$ cat src/rtl/comm_pkg.sv
// Shared constants for the byte-stream communication datapath.
package comm_pkg;

    localparam int BYTE_W = 8;

endpackage

$ cat src/rtl/fifo_shift_store.sv
// Tapped shift-register store: shifts on enable, read tap selects one stage.
module fifo_shift_store
    import comm_pkg::*;
#(
    parameter int WIDTH = BYTE_W,
    parameter int DEPTH = 4,
    localparam int IW = $clog2(DEPTH)
) (
    input  logic             clk,
    input  logic             rst_n,
    input  logic             shift_en,
    input  logic [WIDTH-1:0] din,
    input  logic             tap_en,
    input  logic [IW-1:0]    tap_idx,
    output logic [WIDTH-1:0] dout
);

    logic [WIDTH-1:0] stage [DEPTH];

    always_ff @(posedge clk or negedge rst_n) begin
        if (!rst_n) begin
            for (int i = 0; i < DEPTH; i++) begin
                stage[i] <= '0;
            end
        end else if (shift_en) begin
            stage[0] <= din;
            for (int i = 1; i < DEPTH; i++) begin
                stage[i] <= stage[i-1];
            end
        end
    end

    assign dout = tap_en ? stage[tap_idx] : '0;

endmodule

$ cat src/rtl/shift_fifo_ctrl.sv
// Valid/ready byte FIFO; the read tap tracks occupancy so the oldest
// byte is always on out_data.
module shift_fifo_ctrl
    import comm_pkg::*;
#(
    parameter int WIDTH = BYTE_W,
    parameter int DEPTH = 4,
    localparam int CW = $clog2(DEPTH + 1),
    localparam int IW = $clog2(DEPTH)
) (
    input  logic             clk,
    input  logic             rst_n,
    input  logic             flush,
    input  logic [WIDTH-1:0] in_data,
    input  logic             in_valid,
    output logic             in_ready,
    output logic [WIDTH-1:0] out_data,
    output logic             out_valid,
    input  logic             out_ready,
    output logic [CW-1:0]    level
);

    logic [CW-1:0] count;
    logic          push;
    logic          pop;
    logic          shift_en;
    logic [IW-1:0] tap_idx;

    assign in_ready  = (count != CW'(DEPTH));
    assign out_valid = (count != '0);
    assign level     = count;

    assign push = in_valid & in_ready;
    assign pop  = out_valid & out_ready;

    // A flushed write must not disturb the store.
    assign shift_en = push & ~flush;
    assign tap_idx  = IW'(count - CW'(1));

    always_ff @(posedge clk or negedge rst_n) begin
        if (!rst_n) begin
            count <= '0;
        end else if (flush) begin
            count <= '0;
        end else if (push && !pop) begin
            count <= count + CW'(1);
        end else if (pop && !push) begin
            count <= count - CW'(1);
        end
    end

    fifo_shift_store #(
        .WIDTH (WIDTH),
        .DEPTH (DEPTH)
    ) u_store (
        .clk      (clk),
        .rst_n    (rst_n),
        .shift_en (shift_en),
        .din      (in_data),
        .tap_en   (out_valid),
        .tap_idx  (tap_idx),
        .dout     (out_data)
    );

endmodule

$ cat config.mk
export PLATFORM = asap7
export DESIGN_NAME = shift_fifo_ctrl
export DESIGN_NICKNAME = d
export VERILOG_FILES = /design/src/rtl/comm_pkg.sv /design/src/rtl/fifo_shift_store.sv /design/src/rtl/shift_fifo_ctrl.sv
export SDC_FILE = /design/constraint.sdc
export NUM_CORES = 1
export LEC_CHECK = 0
export BUFFER_PORTS_ARGS = -buffer_cell BUFx3_ASAP7_75t_R
export CORE_MARGIN = 1
export CORE_UTILIZATION = 51
export CORNER = BC
export DETAILED_ROUTE_END_ITERATION = 10
export GPL_TIMING_DRIVEN = 0
export PLACE_DENSITY = 0.73
export SYNTH_ARGS = -nofsm -noshare
export SYNTH_HDL_FRONTEND = slang
export SYNTH_SLANG_ARGS = --single-unit
$ cat constraint.sdc
# times in ps, capacitances in fF
create_clock -name clk -period 190 [get_ports clk]
set_input_delay 0 -clock clk [delete_from_list [all_inputs] [get_ports clk]]
set_output_delay 0 -clock clk [all_outputs]
set_load 0.5 [all_outputs]
==> results by group, run 1 <==
Floorplan
  • Die width: roughly 9.4 um
  • Core ar.: between 50 and 60 um^2
  • Initial core utilization: 52.1%
  • Full die area: 88.8 um^2
  • Die height: 9.42 um
  • Num rows: 27
  • I/O pins: 26

Timing
  • Slew Viols, Final: 0
  • Setup_tns: 0 ps
  • RSZ-0062 raised after global routing: true
  • Fin Clk Skew: between 3 and 4 ps
  • Worst Tran Pin Value: 111 ps
  • Final Critical Period: approximately 190 ps
  • Final Hold Viols: 1
  • Final setup violation count: 0
  • Ratio of final minimum period to clock period: just under 100%
  • Hold WS: -0.0935 ps
  • Fin worst setup slack: between 3 and 4 ps
  • Slew HR: ~65%
  • Fmax: between 5000 and 6000 MHz

Finish
  • Register area: roughly 13 um^2
  • Layout cell share with drive strength beyond 1: a little over two fifths
  • Design area: approximately 37 um^2
  • Fill cell count: ~320
  • Multi-input gate area: between 10 and 15 um^2
  • Area growth, synth to finish: 31.9%
  • NumNets Final: ~310
  • Diode count: 0

Global route
  • Vias in the first global route: 2,053
  • First-pass GRT wire length: 946 um
  • Gr usage total: about 8.6%
  • Largest net degree at the start of global routing: 36
  • GR Overflow Total: 0

Critical path
  • Kind of critical path: reg -> out
  • Crit start category: flop
  • Crit path DAT: 187 ps
  • CP max stage delay: approximately 54 ps
  • Crit path max-delay cell type: DFFASRHQNx1
  • R2R Path Start: level[1]$_DFFE_PN0P_
  • Critical Path RT: around 190 ps
  • Critical Path Source: level[1]$_DFFE_PN0P_
  • Crit-path max FO: 10
  • CP Cell Sequence: BUFx6f > BUFx4f > OA211x2 > AO21x1 > BUFx3
  • Crit end category: primary output

Placed design
  • Quantity of I/O buffers inserted on ports: 24
  • Final HPWL DP: roughly 370 um
  • Setup Slack @ Placement: between 15 and 20 ps
  • Placed inst area: ~33 um^2
  • RD Place Congestion: 0.551

Routing
  • Drt drc: 0
  • Initial DRC count: 33
  • First-pass DRT Iterations: 4
  • Final wirelength: approximately 570 um
  • Vias: between 2,000 and 2,500
  • Detail Route Antenna Nets: 0
  • Via/cell ratio: 6.14
  • Per-cell routed wire length: around 1.6 um

CTS
  • TritonCTS clock tree: done
  • Clock-pin slew on the worst setup and hold paths: around 23 ps
  • Root Driver: BUFx2
  • CTS sink count: 35
  • Cts bufs inserted: 5
  • Clock Latency Late Sink: 37 ps
  • H-tree Lvls: 2
  • Deepest clock path buffer count: 2

Synth
  • Area leader, netlist: DFFASRHQNx1
  • Top-area cell type share of the netlist area: a little under half
  • YS warnings: 1
  • Syn Inst Count: a little under 200
  • Syn Std Cell Area: approximately 28 um^2
  • Register bit total from synthesis: 35
  • Mapped Avg Cell Area: approximately 0.15 um^2
  • Area contributors post-synth: DFFASRHQNx1 (47%), AOI21x1 (6.6%), NAND2x1 (5.6%)
  • Yosys cell types: 25
  • Seq/Total Area, Yosys: between 40 and 50%

Pwr
  • Static Leakage: a little over 0.02 uW
  • Total chip power: 710 uW
  • Pwr per Cell Area: 19,200 mW/mm^2
  • Max IR drop VDD: about 4500 uV

Run status
  • Status: finished, violations left
  • Failing checks: hold timing

Worst hold path
  • Worst hold path type: in -> async

Job
  • MaxCap Viol Count: 0
## final timing paths
check	slack (ps)	endpoint	cells past startpoint
hold reg to reg	39	u_store.stage[5]$_DFFE_PN0P_	1
max in group asynchronous	166	u_store.stage[13]$_DFFE_PN0P_	3
min in group clk	2	u_store.stage[5]$_DFFE_PN0P_	4
setup reg to reg	3	u_store.stage[26]$_DFFE_PN0P_	8
setup / recovery	3	out_data[1]	5
hold / removal	-0.09	u_store.stage[30]$_DFFE_PN0P_	3
## stage by stage
step | hold WS, ps | util, % | instances
floorplan | -16.9 | - | 227
global placement | 12.6 | 61.7 | 305
detailed placement | 11.4 | 61.7 | 305
CTS | 0.898 | 68.3 | 348
global route | 2.19 | 68.7 | 349
finish | -0.0935 | 68.7 | 349
## report_power, final
| part | internal (uW) | switching [uW] |
|---|---|---|
| combinational | 104 | 84.8 |
| clock | 89.2 | 90.3 |
| sequential | 297 | 44.7 |
| total | 491 | 220 |
## registers in the layout (all words and copies together), names as in the netlist
register	cells
level	3
u_store.stage	32
## per-layer routing
metal / track usage [%] / vias up / wire length [um]
M1: - / 811 / -
M2: 18.3 / 1185 / 202
M3: 18.1 / 125 / 293
M4: 2.24 / 22 / 53
M5: 3.02 / 0 / 20
M6: 0 / 0 / 0
M7: 0 / - / 0
## cell usage after synthesis (all sizes together)
cell type / instances
OR2: 1
INV: 16
OR4: 2
NAND2: 18
AOI21: 16
OA211: 11
AND2: 16
XOR2: 1
DFFASRHQN: 35
AO21: 17
OAI21: 8
OR3: 10
BUF: 15
AND4: 2
NAND3: 1
OA33: 1
OA21: 9
TIEHI: 1
AND3: 4
NOR2: 9
## final cells by class
cell class,instances,area share (%)
tie cells,35,4.13
flip-flops and latches,35,35.8
plain buffers,15,4.88
repair buffers,60,13.0
inverters,16,1.97
clock buffers,8,2.12
well taps,54,4.25
multi-input cells,126,33.9
## critical path: cells and delay by family, from the launching register on
family	cells	cell delay (ps)
AO/OA/AOI/OAI	2	42
flip-flops	1	54
buffers and inverters	3	52
## kinds of logic (layout without fill, tap and decap cells)
logic type | count (synthesis) | count (layout) | share of synthesized area [%]
xor+xnor | 1 | 1 | 0.571
flops | 35 | 35 | 47.2
simple gates | 63 | 63 | 20.5
compound gates | 62 | 62 | 23.6
buf+inv | 31 | 99 | 7.94
other cells | 1 | 35 | 0.156
## cells in the final DEF (no fill, tap or decap), types with 9 or more instances in the layout
master and instances:
AND2x2 16, AO21x1 17, AOI21x1 16, BUFx2 40
BUFx3 32, DFFASRHQNx1 35, INVx1 14, NAND2x1 18
NOR2x1 9, OA211x2 11, OA21x2 9, OR3x1 10
TIEHIx1 35
## what timing repair did
action,4_1_cts,5_1_grt
pin swaps,0,1
setup buffers,5,1
gates resized for setup,6,6
endpoints found under the setup margin,9,8
endpoints found under the hold margin,52,0
hold buffers,30,0
(Power assumes the default switching activity.)
==> run 2: changes to the inputs <==
--- a/config.mk
+++ b/config.mk
@@ -14,4 +14,6 @@
 export PLACE_DENSITY = 0.73
 export SYNTH_ARGS = -nofsm -noshare
 export SYNTH_HDL_FRONTEND = slang
+export SYNTH_HIERARCHICAL = 1
+export SYNTH_MINIMUM_KEEP_SIZE = 0
 export SYNTH_SLANG_ARGS = --single-unit
==> results by group, run 2 <==
Pwr
  • Pwr per Cell Area: 19,400 mW/mm^2 (+1.2%)
  • Clk pwr share: 17.8% (-7.5 points)
  • Max IR drop VDD: 4350 uV (-3.4%)
  • Power share of the combinational group: 37.4% (+11 points)
  • Sw frac: 35.6% (+4.6 points)
  • Static Leakage: 0.0234 uW (+13%)
  • NetSw: 280 uW (+27%)
  • Cell Int Power: 507 uW (+3.3%)
  • Sequential Power Share: 44.8% (-3.3 points)
  • Total chip power: 787 uW (+11%)

Synth
  • Most frequent cell after synthesis: NAND2x1
  • Register bit total from synthesis: 35 (unchanged)
  • Commonest cells post-synth: NAND2x1 (42), DFFASRHQNx1 (35), INVx1 (29)
  • YS warnings: 33 (+32)
  • Post-synthesis adder-cell area fraction: 0% (unchanged)
  • Syn Std Cell Area: 28.4 um^2 (+1.1%)
  • Mapped Avg Cell Area: 0.135 um^2 (-7.5%)
  • Area contributors post-synth: DFFASRHQNx1 (47%), NAND2x1 (13%), OA21x2 (9.0%)
  • Post-synth ARST share: 100% (unchanged)
  • Yosys cell types: 26 (+4.0%)
  • Simple-gate share of the synthesized area: 22.0% (+1.5 points)
  • Seq/Total Area, Yosys: 46.7% (-0.53 points)
  • Main synth FF type: DFFASRHQNx1
  • Area leader, netlist: DFFASRHQNx1
  • Syn Inst Count: 211 (+9.3%)
  • Compound-gate portion of the synthesized area: 19.3% (-4.3 points)
  • Top-area cell type share of the netlist area: 46.7% (-0.53 points)
  • Xor/xnor cell area share of the yosys netlist: 1.13% (+0.56 points)
  • Largest family of logic cells by synthesized area: simple AND/OR/NAND/NOR gates

Timing
  • RSZ-0062 raised after global routing: true
  • Worst Tran Pin Value: 109 ps (-1.57 ps)
  • Ratio of final minimum period to clock period: 107% (+8.9 points)
  • Final Hold Viols: 0 (-1)
  • Setup_tns: -155 ps (-155 ps)
  • Fin worst setup slack: -13.8 ps (-16.8 ps)
  • Slew HR: 65.8% (+0.49 points)
  • Slew Viols, Final: 0 (unchanged)
  • Fin Clk Skew: 3.98 ps (+0.696 ps)
  • Final Critical Period: 204 ps (+16.8 ps)
  • Fmax: 4910 MHz (-8.3%)
  • Final setup violation count: 32 (+32)

Routing
  • Via/cell ratio: 5.88 (-4.2%)
  • M2 Wirelength: 213 um (+5.4%)
  • M4 WL: 50 um (-5.7%)
  • Drt drc: 0 (unchanged)
  • Detail Route Antenna Nets: 0 (unchanged)
  • M3 routed WL: 302 um (+3.1%)
  • First-pass DRT Iterations: 3 (-1)
  • Initial DRC count: 15 (-55%)
  • Per-cell routed wire length: 1.55 um (-5.2%)
  • Vias: 2,212 (+3.2%)
  • Final wirelength: 583 um (+2.1%)

CTS
  • Root Driver: BUFx2
  • Clock Latency Late Sink: 39 ps (+2 ps)
  • TritonCTS clock tree: done
  • H-tree Lvls: 2 (unchanged)
  • Deepest clock path buffer count: 2 (unchanged)
  • Cts bufs inserted: 5 (unchanged)
  • CTS sink count: 35 (unchanged)
  • Clock-pin slew on the worst setup and hold paths: 24 ps (about the same)

Finish
  • Multi-input gate area: 13.4 um^2 (+6.8%)
  • Fill cell count: 270 (-15%)
  • Layout cell share with drive strength beyond 1: 47.8% (+5.5 points)
  • Register area: 13.3 um^2 (unchanged)
  • Area growth, synth to finish: 42.7%
  • Non-Filler Instances: 376 (+7.7%)
  • NumNets Final: 335 (+9.1%)
  • Commonest non-fill, non-tap cell in the layout: BUFx2
  • Biggest register: u_store/stage
  • Design area: 40.6 um^2 (+9.4%)
  • Most frequent cells in the layout: BUFx2 (38), DFFASRHQNx1 (35), TIEHIx1 (35)
  • Diode count: 0 (unchanged)
  • Max reg flops: 32 (unchanged)

Critical path
  • Crit-path max FO: 6 (-4)
  • Crit end category: primary output
  • Crit path DAT: 204 ps (+17 ps)
  • R2R Path Start: level[1]$_DFFE_PN0P_
  • Kind of critical path: reg -> out
  • Critical Path Source: level[1]$_DFFE_PN0P_
  • Crit start category: flop
  • Critical Path RT: 190 ps (about the same)

Global route
  • Gr usage total: 8.15% (-0.43 points)
  • M3 Resource Use GR: 17.3% (-0.82 points)
  • M2 GRT Util: 17.4% (-0.90 points)
  • M4 GRT Util: 2.64% (+0.40 points)
  • First-pass GRT wire length: 922 um (-2.5%)
  • Largest net degree at the start of global routing: 36 (unchanged)
  • GR Overflow Total: 0 (unchanged)
  • Vias in the first global route: 2,064 (+0.54%)
  • Busiest grt layer: M2

Placed design
  • RD Place Congestion: 0.536 (-2.7%)
  • Placed inst area: 33.5 um^2 (+0.83%)
  • Setup Slack @ Placement: -13.0 ps (-32.7 ps)
  • Placed instance count: 322 (+5.6%)
  • Final HPWL DP: 353 um (-4.1%)
  • Quantity of I/O buffers inserted on ports: 24 (unchanged)

Floorplan
  • I/O pins: 26 (unchanged)
  • Num rows: 27 (unchanged)
  • Core ar.: 53.9 um^2 (unchanged)
  • Initial core utilization: 52.7% (+0.60 points)
  • Die height: 9.47 um (+0.45%)
  • Full die area: 89.6 um^2 (+0.89%)
  • Die width: 9.47 um (+0.45%)

Worst hold path
  • Worst hold path type: in -> reg
  • Worst hold path startpoint: flush

Run status
  • Status: finished, violations left
  • Failing checks: setup timing

Job
  • MaxCap Viol Count: 0 (unchanged)
==> run 2: path summary, 6_finish.rpt <==
kind / cells after the start / slack, ps / end
min in group asynchronous: 4 / 10 / u_store/stage[13]$_DFFE_PN0P_
max reg2reg: 8 / -4 / u_store/stage[22]$_DFFE_PN0P_
max: 7 / -14 / out_data[6]
min: 5 / 2 / level[2]$_DFFE_PN0P_
max in group asynchronous: 4 / 156 / level[2]$_DFFE_PN0P_
min reg2reg: 2 / 50 / u_store/stage[2]$_DFFE_PN0P_
==> run 2: timing repair <==
action	in CTS	in global routing
cloned	2	3
resized for setup	22	37
hold buffers	32	1
pin swaps	1	2
setup buffers	7	3
endpoints found under the hold margin	46	3
setup endpoints to repair	40	40
==> run 2: cell type report <==
class | count | share of cell area, %
inverters | 34 | 3.92
clock inverters | 2 | 0.395
multi-input cells | 127 | 33.1
flip-flops and latches | 35 | 32.7
clock buffers | 5 | 0.899
tie cells | 35 | 3.77
plain buffers | 12 | 5.32
repair buffers | 72 | 16.0
well taps | 54 | 3.88
==> run 2: cell families after synthesis <==
group | after synthesis
AO/OA/AOI/OAI | 54
other | 2
flip-flops | 35
AND/OR/NAND/NOR | 71
buffers and inverters | 47
XOR/XNOR | 2
==> run 2: metal layers <==
metal  up-vias  share of wire, %
M7           -                 0
M6           0                 0
M5           0               2.7
M4          23               8.6
M3         124                52
M2        1209                37
M1         856                 -
==> run 2: worst max-delay path: stages (launching register included) <==
cell and delay (ps):
DFFASRHQNx1 48, XNOR2x2 25, BUFx6f 16, BUFx12f 15, NOR2x1 7, AO21x1 17
AO32x1 22, BUFx3 13
==> run 2: power by group through the flow <==
stage	sequential (uW)	clock [uW]	combinational, uW
finish	352	140	294
floorplan	344	0	184
global placement	349	0	230
detailed placement	349	0	232
global route	355	148	306
CTS	341	142	268
==> run 2: stage by stage <==
step           util (%)  hold WS [ps]
6_report           75.2          2.34
3_3_place_gp       62.2          12.1
2_1_floorplan         -         -16.9
3_5_place_dp       62.2          12.1
5_1_grt            75.2          2.76
4_1_cts            70.4         0.158
==> run 3: changes to the inputs <==
--- a/config.mk
+++ b/config.mk
@@ -11,6 +11,7 @@
 export CORNER = BC
 export DETAILED_ROUTE_END_ITERATION = 10
 export GPL_TIMING_DRIVEN = 0
+export MAX_ROUTING_LAYER = M5
 export PLACE_DENSITY = 0.73
 export SYNTH_ARGS = -nofsm -noshare
 export SYNTH_HDL_FRONTEND = slang
==> results by group, run 3 (synthesis results as in run 2) <==
Floorplan
  • I/O pins: 26 (unchanged)
  • Full die area: 89.6 um^2 (unchanged)
  • Core ar.: 53.9 um^2 (unchanged)
  • Initial core utilization: 52.7% (unchanged)
  • Die height: 9.47 um (unchanged)
  • Num rows: 27 (unchanged)
  • Die width: 9.47 um (unchanged)

CTS
  • Clock Latency Late Sink: 39 ps (about the same)
  • CTS sink count: 35 (unchanged)
  • H-tree Lvls: 2 (unchanged)
  • TritonCTS clock tree: done
  • Root Driver: BUFx2
  • Cts bufs inserted: 5 (unchanged)
  • Clock-pin slew on the worst setup and hold paths: 23 ps (about the same)
  • Deepest clock path buffer count: 2 (unchanged)

Worst hold path
  • Worst hold path type: in -> reg
  • Hold depth: 5 (unchanged)

Critical path
  • Critical Path RT: 190 ps (about the same)
  • Crit start category: flop
  • Crit-path max FO: 6 (unchanged)
  • Kind of critical path: reg -> out
  • Crit path DAT: 203 ps (about the same)
  • Crit end category: primary output
  • FF-to-FF path depth: 8 (unchanged)

Routing
  • Via/cell ratio: 5.85 (-0.50%)
  • M2 Wirelength: 220 um (+3.3%)
  • First-pass DRT Iterations: 3 (unchanged)
  • Detail Route Antenna Nets: 0 (unchanged)
  • Per-cell routed wire length: 1.55 um (-0.34%)
  • Initial DRC count: 22 (+7)
  • Final wirelength: 581 um (-0.34%)
  • Vias: 2,201 (-0.50%)
  • M3 routed WL: 300 um (-0.66%)
  • Drt drc: 0 (unchanged)
  • M4 WL: 42 um (-16%)

Global route
  • Largest net degree at the start of global routing: 36 (unchanged)
  • GR Overflow Total: 0 (unchanged)
  • Gr usage total: 10.6% (+2.5 points)
  • Vias in the first global route: 2,061 (-0.15%)
  • First-pass GRT wire length: 922 um (unchanged)

Timing
  • Slew Viols, Final: 0 (unchanged)
  • RSZ-0062 raised after global routing: true
  • Fin worst setup slack: -12.7 ps (+1.10 ps)
  • Worst Tran Pin Value: 109 ps (-0.226 ps)
  • Hold WS: 2.74 ps (+0.404 ps)
  • Fin Clk Skew: 3.67 ps (-0.304 ps)
  • Ratio of final minimum period to clock period: 107% (-0.58 points)
  • Final setup violation count: 32 (unchanged)
  • Slew HR: 65.9% (+0.070 points)
  • Final Critical Period: 203 ps (-1.10 ps)
  • Setup_tns: -160 ps (-4.54 ps)
  • Final Hold Viols: 0 (unchanged)
  • Fmax: 4930 MHz (+0.54%)

Pwr
  • Pwr per Cell Area: 19,400 mW/mm^2 (about the same)
  • Power share of the combinational group: 37.4% (about the same)
  • Cell Int Power: 507 uW (about the same)
  • Sw frac: 35.6% (about the same)
  • Clk pwr share: 17.8% (about the same)
  • NetSw: 280 uW (about the same)
  • Total chip power: 787 uW (about the same)
  • Static Leakage: 0.0234 uW (unchanged)
  • Sequential Power Share: 44.8% (about the same)
  • Max IR drop VDD: 4340 uV (-0.15%)

Finish
  • NumNets Final: 335 (unchanged)
  • Biggest register: u_store/stage
  • Area growth, synth to finish: 42.7% (unchanged)
  • Most frequent cells in the layout: BUFx2 (38), DFFASRHQNx1 (35), TIEHIx1 (35)
  • Fill cell count: 270 (unchanged)
  • Layout cell share with drive strength beyond 1: 47.8% (unchanged)
  • Core Util, Final: 75.2% (unchanged)
  • Commonest non-fill, non-tap cell in the layout: BUFx2
  • Register area: 13.3 um^2 (unchanged)
  • Multi-input gate area: 13.4 um^2 (unchanged)
  • Max reg flops: 32 (unchanged)
  • Diode count: 0 (unchanged)

Run status
  • Failing checks: setup timing
  • Status: finished, violations left

Placed design
  • Final HPWL DP: 353 um (unchanged)
  • RD Place Congestion: 0.533 (-0.49%)
  • Quantity of I/O buffers inserted on ports: 24 (unchanged)

Job
  • MaxCap Viol Count: 0 (unchanged)
[run 3: timing repair]
action	CTS	global route
hold buffers	32	1
endpoints found under the setup margin	40	40
pin swaps	1	2
gates resized for setup	22	37
setup buffers	7	3
cloned	2	3
endpoints found under the hold margin	46	2
[run 3: worst max-delay path, cell delays in order, from the launching register on]
cell	delay, ps
DFFASRHQNx1	48
XNOR2x2	25
BUFx6f	16
BUFx4f	15
NOR2x1	7
AO21x1	17
AO32x1	22
BUFx3	13
[run 3: metal layers]
metal | vias up | part of all wire, % | global-route usage, %
M1 | 856 | - | -
M2 | 1220 | 38 | 17.4
M3 | 104 | 52 | 17.3
M4 | 21 | 7.2 | 2.64
M5 | 0 | 3.1 | 2.17
M6 | 0 | 0 | -
M7 | - | 0 | -
[run 3: path summary, 6_finish.rpt]
path                                                 endpoint                         start  slack [ps]
worst max-delay path                              out_data[0]          level[1]$_DFFE_PN0P_         -13
worst min-delay path                     level[2]$_DFFE_PN0P_                         flush           3
worst max register to register  u_store/stage[10]$_DFFE_PN0P_          level[1]$_DFFE_PN0P_          -4
worst min register to register   u_store/stage[2]$_DFFE_PN0P_  u_store/stage[2]$_DFFE_PN0P_          50
max in group asynchronous                level[2]$_DFFE_PN0P_                         rst_n         156
min in group asynchronous       u_store/stage[13]$_DFFE_PN0P_                         rst_n          10
[run 3: cell type report]
| type | count | share of cell area (%) |
|---|---|---|
| multi-input cells | 127 | 33.1 |
| plain buffers | 12 | 5.32 |
| clock inverters | 2 | 0.395 |
| repair buffers | 72 | 16.0 |
| flip-flops and latches | 35 | 32.7 |
| tie cells | 35 | 3.77 |
| well taps | 54 | 3.88 |
| inverters | 34 | 3.92 |
| clock buffers | 5 | 0.899 |
[run 3: metrics by stage]
step	cells	setup WS (ps)	instance area (um^2)
2_1_floorplan	244	1.16	29.9
4_1_cts	370	-19.2	38.0
5_1_grt	376	-20.3	40.6
6_report	376	-12.7	40.6
3_3_place_gp	322	-11.9	33.5
3_5_place_dp	322	-13.0	33.5
[run 3: power groups by stage]
stage | combinational (uW) | sequential [uW] | clock, uW
4_1_cts | 268 | 341 | 142
5_1_grt | 306 | 355 | 148
3_3_place_gp | 230 | 349 | 0
2_1_floorplan | 184 | 344 | 0
3_5_place_dp | 232 | 349 | 0
6_report | 294 | 353 | 140
